`config.mk`:
```
export PLATFORM = asap7
export DESIGN_NAME = alu_mp_sequencer
export DESIGN_NICKNAME = d
export VERILOG_FILES = /design/src/rtl/alu_mp_sequencer.sv
export SDC_FILE = /design/constraint.sdc
export NUM_CORES = 1
export LEC_CHECK = 0
export BUFFER_PORTS_ARGS = -buffer_cell BUFx4_ASAP7_75t_R
export CORE_MARGIN = 1
export CORE_UTILIZATION = 58
export CORNER = WC
export DETAILED_ROUTE_END_ITERATION = 8
export PLACE_DENSITY = 0.95
export SKIP_CTS_REPAIR_TIMING = 1
export SYNTH_ARGS = -nofsm -noshare
export SYNTH_HDL_FRONTEND = slang
export SYNTH_SLANG_ARGS = --single-unit
```
`constraint.sdc`:
```
# times in ps, capacitances in fF
create_clock -name Clk -period 740 [get_ports Clk]
set_input_delay 0 -clock Clk [delete_from_list [all_inputs] [get_ports Clk]]
set_output_delay 0 -clock Clk [all_outputs]
set_load 5 [all_outputs]
```
`src/rtl/alu_mp_sequencer.sv`:
```
// Multi-precision sequencer: issues one ALU word op per cycle LSW->MSW, chains carry, holds result until Ack.
// Optional macro ALU_SEQ_CARRY_IN_EN adds a CarryIn port for the initial ADD/SUB carry.
module alu_mp_sequencer #(
  parameter int DataWidth = 8,
  parameter int Words     = 2,
  parameter int FlagBits  = 4
) (
  input  logic                         Clk,
  input  logic                         Reset_N,
  input  logic                         Start,
  input  logic [2:0]                   Op,
  input  logic [Words*DataWidth-1:0]   OpA,
  input  logic [Words*DataWidth-1:0]   OpB,
`ifdef ALU_SEQ_CARRY_IN_EN
  input  logic                         CarryIn,
`endif
  output logic                         Ready,
  output logic                         Valid,
  input  logic                         Ack,
  output logic [Words*DataWidth-1:0]   Result,
  output logic [FlagBits-1:0]          ResultFlags,
  output logic                         Error,
  output logic [DataWidth-1:0]         AluA,
  output logic [DataWidth-1:0]         AluB,
  output logic [3:0]                   AluFuncOp,
  output logic [FlagBits-1:0]          AluIFlags,
  input  logic [DataWidth-1:0]         AluY,
  input  logic [FlagBits-1:0]          AluOFlags
);

  localparam int TotW = Words * DataWidth;
  localparam int IdxW = (Words > 1) ? $clog2(Words) : 1;

  localparam logic [1:0] S_IDLE = 2'd0;
  localparam logic [1:0] S_RUN  = 2'd1;
  localparam logic [1:0] S_DONE = 2'd2;

  localparam logic [2:0] OP_ADD = 3'd0;
  localparam logic [2:0] OP_SUB = 3'd1;
  localparam logic [2:0] OP_AND = 3'd2;
  localparam logic [2:0] OP_OR  = 3'd3;
  localparam logic [2:0] OP_XOR = 3'd4;

  logic [1:0]          state_q, state_d;
  logic [IdxW-1:0]     idx_q, idx_d;
  logic                carry_q, carry_d;
  logic                zacc_q, zacc_d;
  logic [2:0]          op_q, op_d;
  logic [TotW-1:0]     a_q, a_d, b_q, b_d;
  logic [TotW-1:0]     result_q, result_d;
  logic [FlagBits-1:0] flags_q, flags_d;
  logic                error_q, error_d;

  logic                 is_logic;
  logic                 last_word;
  logic                 init_carry;
  logic [DataWidth-1:0] a_word, b_word;

  assign is_logic  = (op_q == OP_AND) || (op_q == OP_OR) || (op_q == OP_XOR);
  assign last_word = (idx_q == IdxW'(Words - 1));

`ifdef ALU_SEQ_CARRY_IN_EN
  assign init_carry = ((Op == OP_ADD) || (Op == OP_SUB)) ? CarryIn : 1'b0;
`else
  assign init_carry = (Op == OP_SUB);
`endif

  always_comb begin
    a_word = '0;
    b_word = '0;
    for (int w = 0; w < Words; w++) begin
      if (idx_q == IdxW'(w)) begin
        a_word = a_q[w*DataWidth +: DataWidth];
        b_word = b_q[w*DataWidth +: DataWidth];
      end
    end
  end

  // SUB runs on the ALU's Add as A + ~B + carry, so the Sub encoding is never driven.
  always_comb begin
    AluA      = '0;
    AluB      = '0;
    AluFuncOp = 4'b0000;
    AluIFlags = '0;
    if (state_q == S_RUN) begin
      AluA         = a_word;
      AluB         = (op_q == OP_SUB) ? ~b_word : b_word;
      AluIFlags[1] = carry_q;
      case (op_q)
        OP_AND:  AluFuncOp = 4'b0010;
        OP_OR:   AluFuncOp = 4'b0011;
        OP_XOR:  AluFuncOp = 4'b0100;
        default: AluFuncOp = 4'b0000;
      endcase
    end
  end

  always_comb begin
    state_d  = state_q;
    idx_d    = idx_q;
    carry_d  = carry_q;
    zacc_d   = zacc_q;
    op_d     = op_q;
    a_d      = a_q;
    b_d      = b_q;
    result_d = result_q;
    flags_d  = flags_q;
    error_d  = error_q;
    case (state_q)
      S_IDLE: begin
        if (Start) begin
          a_d      = OpA;
          b_d      = OpB;
          op_d     = Op;
          idx_d    = '0;
          zacc_d   = 1'b1;
          result_d = '0;
          flags_d  = '0;
          if (Op <= OP_XOR) begin
            carry_d = init_carry;
            error_d = 1'b0;
            state_d = S_RUN;
          end else begin
            carry_d = 1'b0;
            error_d = 1'b1;
            state_d = S_DONE;
          end
        end
      end
      S_RUN: begin
        for (int w = 0; w < Words; w++) begin
          if (idx_q == IdxW'(w)) begin
            result_d[w*DataWidth +: DataWidth] = AluY;
          end
        end
        carry_d = is_logic ? 1'b0 : AluOFlags[1];
        zacc_d  = zacc_q & AluOFlags[0];
        idx_d   = idx_q + 1'b1;
        if (last_word) begin
          idx_d      = '0;
          state_d    = S_DONE;
          flags_d    = '0;
          flags_d[3] = ~is_logic & AluOFlags[3];
          flags_d[2] = AluOFlags[2];
          flags_d[1] = carry_d;
          flags_d[0] = zacc_d;
        end
      end
      S_DONE: begin
        if (Ack) begin
          state_d = S_IDLE;
        end
      end
      default: state_d = S_IDLE;
    endcase
  end

  always_ff @(posedge Clk) begin
    if (!Reset_N) begin
      state_q  <= S_IDLE;
      idx_q    <= '0;
      carry_q  <= 1'b0;
      zacc_q   <= 1'b0;
      op_q     <= '0;
      a_q      <= '0;
      b_q      <= '0;
      result_q <= '0;
      flags_q  <= '0;
      error_q  <= 1'b0;
    end else begin
      state_q  <= state_d;
      idx_q    <= idx_d;
      carry_q  <= carry_d;
      zacc_q   <= zacc_d;
      op_q     <= op_d;
      a_q      <= a_d;
      b_q      <= b_d;
      result_q <= result_d;
      flags_q  <= flags_d;
      error_q  <= error_d;
    end
  end

  assign Ready       = (state_q == S_IDLE);
  assign Valid       = (state_q == S_DONE);
  assign Result      = result_q;
  assign ResultFlags = flags_q;
  assign Error       = error_q;

endmodule

```
Word level (Yosys, flattened, before mapping). Cells that the tools add are included.

Register bits: 61. Bits in latches: 0. RAM bits: 0. ROM bits: 0. Output and inout bits: 47. Memories kept: 0.

Add/subtract/negate cells: 1. Multiply operators: 0. Divide/modulo/power cells: 0. Order comparisons: 1. Equal/unequal tests: 11. Shifts and indexed selects: 0. Muxes and demuxes: 30. Bitwise operators: 4. Reduce and logical (&&, ||, !) cells: 9.

Operators by type and width (count): $mux 8 (7); $pmux 16 s2 (1); $mux 16 (1); $pmux 3 s3 (1); $reduce_and 3->1 (3); $mux 1 (8); $mux 2 (4); $mux 4 (2); $not 8->8 (1); $pmux 4 s2 (1); $eq 3x1->1 const B (2); $eq 3x2->1 const B (2); $ne 2x2->1 const B (3); $pmux 1 s2 (3); $pmux 2 s3 (1); $reduce_and 2->1 (2); $eq 3x3->1 const B (1); $le 3x3->1 const B (1); $mux 3 (1); $and 1x1->1 (2); $eq 2x1->1 const B (1); $eq 2x2->1 const B (1); $logic_not 2->1 (1); $logic_or 1x1->1 (2); other kinds (4) (4).

Longest topological paths before layout. Gate-level depths: netlist (run 1).

Word-level depth: 7. Mapped depth: 7.

Worst setup path after synthesis (run 1). No wires, ideal clock.

Path type: register to register. From: register state_q[1]. To: register flags_q[0], in the netlist ResultFlags[0]. Arrival time: 315.7 ps. Required time: 711.7 ps. Path slack: 396.0 ps. Stages on the path, launching flop included: 6. Path buffers: 2. Clock period less this slack: 344.0 ps. Path through: DFFHQNx1 -> BUFx2 -> AND2x2 -> BUFx2 -> AND4x1 -> OA21x2.

Longest elaborated chain between the ends: 3. Elaborated cells on any way between the ends: 7. Those cells by class: eq/ne (3); mux (1); reduce/logical (3).

Ends and longest elaborated chain: start: declaration (line 44) `logic [1:0] state_q, state_d;`; start signal: assignment (line 171) `state_q <= state_d;`; $eq 2x1->1 / $logic_not 2->1 (equally long branches) (line 109) `case (state_q)`; $ne 2x2->1 (no source line) / $reduce_bool 2->1 (equally long branches); $reduce_and 3->1 (no source line); end signal: assignment (line 179) `flags_q <= flags_d;`; end: declaration (line 51) `logic [FlagBits-1:0] flags_q, flags_d;`.

Parallel ways exist; a longest one is shown, timed or not. A chain may end at the register's enable or synchronous reset.

Final worst setup path (run 1).
From: register state_q[1]. To: output AluFuncOp[0].

Longest elaborated chain between the ends: 2.

Ends and longest elaborated chain: $eq 2x1->1 (line 85) `if (state_q == S_RUN) begin`; $mux 3 (line 85); end: declaration (line 25) `output logic [3:0] AluFuncOp,`.

Every way passes these cells.

==> results of run 1 <==
-- through the flow --
step	total power, mW	cells
5_1_grt	0.2321	584
2_1_floorplan	0.1597	407
6_report	0.2258	584
4_1_cts	0.2184	490
3_3_place_gp	0.1629	474
3_5_place_dp	0.1639	474
-- metal layers --
layer  wire length, um  up-vias  global-route usage
M7                   0        -                   0
M6                   0        0                   0
M5                  44        0             0.03426
M4                 101       63             0.05225
M3                 520      235              0.1673
M2                 324     1862              0.1692
M1                   -     1489                   -
-- sequential cells by signal, summed over array words and instances (netlist names), 2 cells and up --
register,flops
Result,16
a_q,16
b_q,16
ResultFlags,4
op_q,3
state_q,2
-- cells in the final DEF, fill, tap and decap left out, drive strengths merged --
master / instances
AND3: 14
NOR2: 1
DFFHQN: 61
OAI21: 2
OR3: 1
AO32: 1
AO21: 33
NAND2: 36
XNOR2: 8
AND5: 1
AND2: 27
OR2: 9
OA211: 62
OA21: 8
BUF: 204
TIELO: 4
INV: 42
AND4: 4
-- worst max path at each step --
stage | startpoint | end | slack [ps] | cells after the start
after CTS | state_q[1] | AluFuncOp[0] | 180 | 5
after floorplan | state_q[1] | ResultFlags[0] | 396 | 5
after detailed placement | state_q[0] | b_q[14] | 234 | 5
after global placement | state_q[0] | b_q[15] | 244 | 5
after global routing | state_q[1] | AluFuncOp[0] | 151 | 5
final | state_q[1] | AluFuncOp[0] | 178 | 5
-- cells in the mapped netlist (2+ instances only) --
library cell  number  area (um^2)
BUFx2             70        5.103
OA211x2           62        7.232
DFFHQNx1          61        17.79
INVx1             41        1.793
NAND2x1           34        2.974
AO21x1            33        2.887
AND2x2            26        2.274
AND3x1            14        1.225
BUFx6f            12        1.750
BUFx3             11       0.9623
OR2x2              9       0.7873
OA21x2             8       0.8165
XNOR2x2            8        1.283
AND4x1             4       0.4082
NAND2x2            2       0.2916
OAI21x1            2       0.2333
-- power by group through the flow --
stage,Combinational (mW),Sequential [mW],Clock (mW)
after floorplan,0.0648,0.0949,0
after global placement,0.0664,0.0965,0
after detailed placement,0.0672,0.0966,0
after CTS,0.0675,0.0935,0.0574
after global routing,0.0777,0.0940,0.0604
final,0.0745,0.0937,0.0577
-- cell families after synthesis --
family	count (synthesis)	synth area share
buf+inv	135	0.2004
compound gates	106	0.2326
simple gates	93	0.1731
flops	61	0.3666
xor+xnor	8	0.02644
other cells	1	0.0009014
-- layout make-up --
class                   count  area, um^2
clock buffers              15       1.662
clock inverters             1     0.07290
fillers                   344       19.93
inverters                  41       1.793
multi-input cells         207       20.97
flip-flops and latches     61       17.82
well taps                  66       1.925
tie cells                   4      0.1750
repair buffers            189       16.49
-- worst max-delay path: stages (launching register included) --
cell and delay, ps:
DFFHQNx2 101, BUFx2 119, AND2x2 110, AND3x1 58
AND2x2 34, BUFx4 41
==> out/summary.txt, run 1 <==
Status: complete, no violations
Switching share of power: 0.2892
Peak VDD IR: 0.001455 V
Critical Path RT: 740 ps
Share of cells above drive strength 1: 0.6236
Int Power: 159.6 uW
Setup CP Type: reg -> out
CTS Sinks: 61
Seq/Total Area, Yosys: 0.3666
1st-pass router iterations: 4
Unique masters post-synth: 23
Top_reg_cell synth: DFFHQNx1
Setup Viol. Count Final: 0
Clock Tree Buf Depth: 2
Synth async-reset ratio: 0
Die Height: 11.15 um
Crit share post-route: 0.7593
Area grow syn2layout: 25.51%
Vias: 3,649
RSZ-0062 raised after global routing: no
Post-route antenna net violation count: 0
Post-Syn Instances: 404
Diode count: 0
Starting Density: 0.6003
Via density: 6.248
Critical path endpoint category: output pin
Layout Utilization: 0.7534
FF-to-FF setup slack: 220 ps
Hpwl dp: 626.9 um
Post-Syn Area per Cell: 0.1201 um^2
Synth Register Bits: 61
CTS tree: built
Num rows: 33
Combinational Power Share: 0.330
Worst-Skew Late Latency: 95 ps
DR WL/cell: 1.697 um
Final WS setup: 178.1 ps
Hold Vio Cnt, Final: 0
GRT Total Usage: 0.08617
Port Buffer Count: 93
Iteration-0 DRC Markers: 163
Hold Crit Start: Reset_N
Psw: 65.30 uW
Vias in the first global route: 3,099
Worst reg-to-reg path cell count: 5
Placer's final routability congestion estimate: 0.5020
Layout Skew: 8.358 ps
Pleak: 830.8 nW
Critical path startpoint category: register
Minimum clock period: 561.9 ps
Design Area, Final: 60.90 um^2
First-pass GRT wire length: 1365 um
Cts bufs inserted: 9
Sequential Power Share: 0.415
Clock Power Share: 0.255
WL final: 991 um
Crit-path max FO: 39
Synthesized area: 48.52 um^2
R2R Path Start: state_q[0]
Cell Area, Placed: 52.31 um^2
Max_cap viols: 0
Data arrival time of the critical path: 562 ps
CTS clock-pin slew for the worst setup and hold paths: 47 ps
Fmax: 1.780 GHz
DRC: 0
Min Hold Slack: 5.991 ps
Core ar.: 80.83 um^2
Yosys warns: 1
Pins Over Slew Limit: 0
Worst rel slew slack: 0.1228
Sum Neg Setup Slack: 0 ps
Horizontal die dimension: 11.15 um
Root buf cell: BUFx2
Full die area: 124.2 um^2
Worst-Margin Slew: 280.7 ps
GRT overflow: 0
Terminus of the critical flop-to-flop path: b_q[15]
Final #Nets: 564
IO Pins: 98
Type of the worst min-delay path: in -> reg
H-tree Lvls: 3
Largest net degree at the start of global routing: 63
Pwr/cell area: 3707 mW/mm^2
Hold endpoint: state_q[0]
Pre-CTS WS: 233.5 ps
Worst Hold Path Cells: 2
No activity file was read; power rests on OpenSTA's default activity.
==> run 2, diff against run 1 <==
- CORE_UTILIZATION: 58 -> 54
- PLACE_DENSITY: 0.95 -> 0.91
- clock period: 740 -> 540 ps (I/O delays scaled with it)
==> run 2 against run 1 <==
Worst setup slack got worse by 130 ps. Via count grew 0.19%. Die area increased by 6.1%. Largest cell class unchanged. Highest routed layer unchanged. Combinational power is 37% higher. Cell count did not move. Sequential share of layout area is 0.15 points higher. Clock-buffer cell count is 1 higher. Clock skew is 1.6 ps lower. Power is 31% higher. Hold slack worse by 0.56 ps. Core utilization down 5.5 points.
==> out/summary.txt, run 2 (synthesis results as in run 1) <==
Starting Density: 0.5593 (-0.04096)
Largest net degree at the start of global routing: 63 (unchanged)
DRC: 0 (unchanged)
Sum Neg Setup Slack: 0 ps (unchanged)
Cts bufs inserted: 9 (unchanged)
Vias: 3,656 (+0.19%)
Layout filler cell count: 409 (+19%)
Area occupied by multi-input gates: 20.97 um^2 (unchanged)
Critical Path RT: 540 ps (-200 ps)
CTS tree: built
DR WL/cell: 1.666 um (-1.8%)
Pre-CTS WS: 120.0 ps (-113.5 ps)
Fmax: 2.040 GHz
Vias in the first global route: 3,156 (+1.8%)
Crit share post-route: 0.9077
H-tree Lvls: 3 (unchanged)
Layout Utilization: 0.6983 (-0.05511)
IO Pins: 98 (unchanged)
RSZ-0062 raised after global routing: no
CTS clock-pin slew for the worst setup and hold paths: 46 ps (about the same)
Iteration-0 DRC Markers: 79 (-52%)
GRT Total Usage: 0.08216 (-0.004008)
First-pass GRT wire length: 1429 um (+4.7%)
FF-to-FF setup slack: 110 ps (-110 ps)
Hold Vio Cnt, Final: 0 (unchanged)
Final #Nets: 562 (-0.35%)
Worst rel slew slack: 0.5484 (+0.4256)
Min Hold Slack: 5.427 ps (-0.5638 ps)
Full die area: 131.8 um^2 (+6.1%)
GRT overflow: 0 (unchanged)
Minimum clock period: 490.2 ps
Port Buffer Count: 93 (unchanged)
Pwr/cell area: 4889 mW/mm^2 (+32%)
Horizontal die dimension: 11.48 um (+3.0%)
Root buf cell: BUFx2
CTS Sinks: 61 (unchanged)
Type of the worst min-delay path: in -> reg
Most frequent cells in the layout: BUFx2, BUFx4, OA211x2
Via density: 6.260 (+0.19%)
Final WS setup: 49.84 ps (-128.2 ps)
Pleak: 819.9 nW (-1.3%)
Setup CP Type: reg -> out
Diode count: 0 (unchanged)
WL final: 973 um (-1.8%)
Data arrival time of the critical path: 490 ps (-72 ps)
Die Height: 11.48 um (+3.0%)
Num rows: 34 (+3.0%)
Post-route antenna net violation count: 0 (unchanged)
Register area: 17.82 um^2 (unchanged)
Post-layout power: 296.2 uW (+31%)
Status: complete, no violations
Peak VDD IR: 0.001648 V (+13%)
1st-pass router iterations: 4 (unchanged)
Worst-Skew Late Latency: 89 ps (-5 ps)
Max_cap viols: 0 (unchanged)
Setup Viol. Count Final: 0 (unchanged)
Hpwl dp: 659.2 um (+5.2%)
Area grow syn2layout: 24.85%
Pins Over Slew Limit: 0 (unchanged)
Critical path endpoint category: output pin
Layout Skew: 6.773 ps (-1.585 ps)
Most common cell after layout, fill and taps aside: BUFx2
Worst-Margin Slew: 144.5 ps (-136.2 ps)
Clock Tree Buf Depth: 2 (unchanged)
Core ar.: 86.75 um^2 (+7.3%)
Share of cells above drive strength 1: 0.6221 (-0.001459)
Placer's final routability congestion estimate: 0.5233 (+4.2%)
Critical path startpoint category: register
Crit-path max FO: 13 (-67%)
## run 2: cell types whose count changed in the layout (fill, tap and decap cells not counted)
| cell | before | now |
|---|---|---|
| BUFx6f | 0 | 1 |
| INVx3 | 1 | 0 |
| BUFx4f | 1 | 3 |
| BUFx2 | 106 | 105 |
| BUFx10 | 4 | 1 |
## run 2: critical path, stage by stage (launching register included)
cell	delay (ps)
DFFHQNx2	138
INVx1	77
AO21x1	50
XNOR2x2	54
AND2x2	30
BUFx4	47
## run 2: metal layers
| metal | vias to the layer above | wire length, um | track usage | share of wire |
|---|---|---|---|---|
| M1 | 1485 | - | - | - |
| M2 | 1870 | 354 | 0.1684 | 0.36 |
| M3 | 242 | 488 | 0.1637 | 0.50 |
| M4 | 59 | 84 | 0.04028 | 0.086 |
| M5 | 0 | 46 | 0.02954 | 0.047 |
| M6 | 0 | 0 | 0 | 0 |
| M7 | - | 0 | 0 | 0 |
## run 2: worst paths after layout
path | startpoint | end | depth (start not counted)
setup / recovery | idx_q | AluB[1] | 5
hold / removal | Reset_N | ResultFlags[0] | 2
setup reg to reg | state_q[0] | a_q[0] | 5
hold reg to reg | Result[12] | Result[12] | 2
## run 2: power breakdown
group,switching (mW),total (mW),internal [mW]
registers,0.00690,0.128,0.121
clock network,0.0356,0.0666,0.0311
logic,0.0451,0.102,0.0561
total,0.0876,0.296,0.208
## run 2: layout make-up
| class | count | share of cell area |
|---|---|---|
| inverters | 41 | 0.02960 |
| tie cells | 4 | 0.002888 |
| clock buffers | 16 | 0.02359 |
| well taps | 68 | 0.03273 |
| repair buffers | 187 | 0.2710 |
| flip-flops and latches | 61 | 0.2941 |
| multi-input cells | 207 | 0.3461 |
## run 2: metrics by stage
step	std cells	instance area [um^2]
floorplan	407	48.65
global placement	479	52.66
detailed placement	479	52.66
CTS	495	54.09
global route	584	60.58
finish	584	60.58
==> run 3, diff against run 2 <==
- CELL_PAD_IN_SITES_DETAIL_PLACEMENT: default -> 1
- CELL_PAD_IN_SITES_GLOBAL_PLACEMENT: default -> 1
- CORE_UTILIZATION: 54 -> 41
- PLACE_DENSITY: 0.91 -> 0.9
==> run 3 against run 2 <==
Sequential power barely moved. Routed wire length rose by 21%. Clock-buffer cell count fell by 4. Combinational power barely moved. Critical path depth did not move. Critical endpoint unchanged. Cell count rose by 1.0%. Clock power rose by 55%.
==> out/summary.txt, run 3 (synthesis results as in run 1) <==
IO Pins: 98 (unchanged)
Root buf cell: BUFx4
M2 Use GR: 0.1430 (-0.02550)
GRT overflow: 0 (unchanged)
Vias in the first global route: 3,279 (+3.9%)
DRC: 0 (unchanged)
GR Util M3: 0.1485 (-0.01521)
Horizontal die dimension: 12.88 um (+12%)
Setup CP Type: reg -> out
Crit share post-route: 0.9216 (+0.01392)
Layout filler cell count: 847 (+110%)
Post-route antenna net violation count: 0 (unchanged)
Worst Hold Path Cells: 4 (+2)
Pins Over Slew Limit: 0 (unchanged)
Layout Skew: 5.668 ps (-1.104 ps)
Minimum clock period: 497.7 ps (+7.518 ps)
Terminus of the critical flop-to-flop path: b_q[14]
Vias: 3,696 (+1.1%)
Die Height: 12.88 um (+12%)
Hold Crit Start: AluOFlags[1]
Critical path endpoint category: output pin
First-pass GRT wire length: 1539 um (+7.7%)
Data arrival time of the critical path: 498 ps (+8 ps)
Largest net degree at the start of global routing: 63 (unchanged)
CTS tree: built
Starting Density: 0.4267 (-0.1327)
Most frequent cells in the layout: BUFx4, BUFx2, OA211x2
GR Layer Usage M4: 0.03770 (-0.002577)
Hold endpoint: ResultFlags[1]
Placer's final routability congestion estimate: 0.5023 (-4.0%)
Type of the worst min-delay path: in -> reg
Num rows: 39 (+15%)
Hpwl dp: 727.1 um (+10%)
Pwr/cell area: 5424 mW/mm^2 (+11%)
Pleak: 837.3 nW (+2.1%)
Iteration-0 DRC Markers: 56 (-29%)
FF-to-FF setup slack: 115 ps (+5 ps)
Share of cells above drive strength 1: 0.6191 (-0.002952)
Max_cap viols: 0 (unchanged)
Final cell count without fillers: 590 (+1.0%)
CTS clock-pin slew for the worst setup and hold paths: 34 ps (-12 ps)
Cts bufs inserted: 9 (unchanged)
R2R Path Start: state_q[0]
Worst rel slew slack: 0.5306 (-0.01784)
Setup Viol. Count Final: 0 (unchanged)
WL final: 1181 um (+21%)
Worst-Skew Late Latency: 90 ps (about the same)
Hold Vio Cnt, Final: 0 (unchanged)
Most common cell after layout, fill and taps aside: BUFx4
Worst-Margin Slew: 150.2 ps (+5.708 ps)
Diode count: 0 (unchanged)
RSZ-0062 raised after global routing: no
WL M4: 102 um (+21%)
GRT Total Usage: 0.07280 (-0.009363)
Clock Tree Buf Depth: 2 (unchanged)
M3 WL post-DR: 613 um (+26%)
Peak VDD IR: 0.002793 V (+69%)
Critical path startpoint category: register
Via density: 6.264 (about the same)
Fmax: 2.009 GHz (-1.5%)
Busiest grt layer: M3
Full die area: 165.8 um^2 (+26%)
H-tree Lvls: 3 (unchanged)
Post-layout power: 333.3 uW (+13%)
Sum Neg Setup Slack: 0 ps (unchanged)
WL M2: 416 um (+18%)
Final #Nets: 558 (-0.71%)
Placed cell count: 488 (+1.9%)
DR WL/cell: 2.002 um (+20%)
Worst reg-to-reg path cell count: 5 (unchanged)
Crit-path max FO: 13 (unchanged)
Status: complete, no violations
Critical Path RT: 540 ps (about the same)
Area grow syn2layout: 26.65%
Port Buffer Count: 93 (unchanged)
1st-pass router iterations: 4 (unchanged)
CTS Sinks: 61 (unchanged)
Core ar.: 113.7 um^2 (+31%)
run 3: changes by cell type in the layout (fill, tap and decap cells not counted):
cell	previous run	this run
BUFx4	93	102
BUFx10	1	0
BUFx2	105	89
INVx6	0	1
INVx5	0	2
INVx3	0	1
BUFx4f	3	1
BUFx24	0	2
run 3: worst max-delay path by stage:
stage | start | endpoint | slack, ps | depth (start not counted)
after floorplan | state_q[1] | ResultFlags[0] | 196 | 5
after global placement | state_q[0] | b_q[11] | 145 | 4
after detailed placement | state_q[0] | b_q[13] | 137 | 5
after CTS | idx_q | AluB[0] | 46 | 5
after global routing | idx_q | AluB[1] | 28 | 5
final | idx_q | AluB[1] | 42 | 5
run 3: where the power goes:
part | leakage [nW] | total (mW) | switching, mW | internal (mW)
Sequential | 170 | 0.128 | 0.00719 | 0.121
Combinational | 624 | 0.103 | 0.0461 | 0.0557
Clock | 43.3 | 0.103 | 0.0438 | 0.0587
Total | 837 | 0.333 | 0.0971 | 0.235
run 3: layer usage:
| metal | share of wire | up-vias |
|---|---|---|
| M1 | - | 1477 |
| M2 | 0.35 | 1957 |
| M3 | 0.52 | 201 |
| M4 | 0.086 | 59 |
| M5 | 0.041 | 2 |
| M6 | 0 | 0 |
| M7 | 0 | - |
run 3: stage by stage:
step	util	instance area (um^2)	hold slack (ps)	setup slack [ps]
3_3_place_gp	0.4650	52.88	67.54	145.2
5_1_grt	0.5404	61.45	1.840	27.58
6_report	0.5404	61.45	4.124	42.32
2_1_floorplan	-	48.65	35.08	196.0
3_5_place_dp	0.4650	52.88	67.79	137.3
4_1_cts	0.4853	55.19	-35.99	46.48
run 3: final cells by class:
type / instances / area (um^2) / share of cell area
Timing Repair Buffer: 183 / 16.13 / 0.2624
Tap cell: 78 / 2.274 / 0.03701
Inverter: 41 / 1.793 / 0.02918
Multi-Input combinational cell: 207 / 20.97 / 0.3412
Tie cell: 4 / 0.1750 / 0.002847
Clock buffer: 12 / 1.910 / 0.03108
Sequential cell: 61 / 17.82 / 0.2899
Clock inverter: 4 / 0.3937 / 0.006406
run 3: critical path, cell delays in order (launching register included):
cell      delay [ps]
DFFHQNx2         138
INVx1             81
AO21x1            50
XNOR2x2           55
AND2x2            31
BUFx4             48
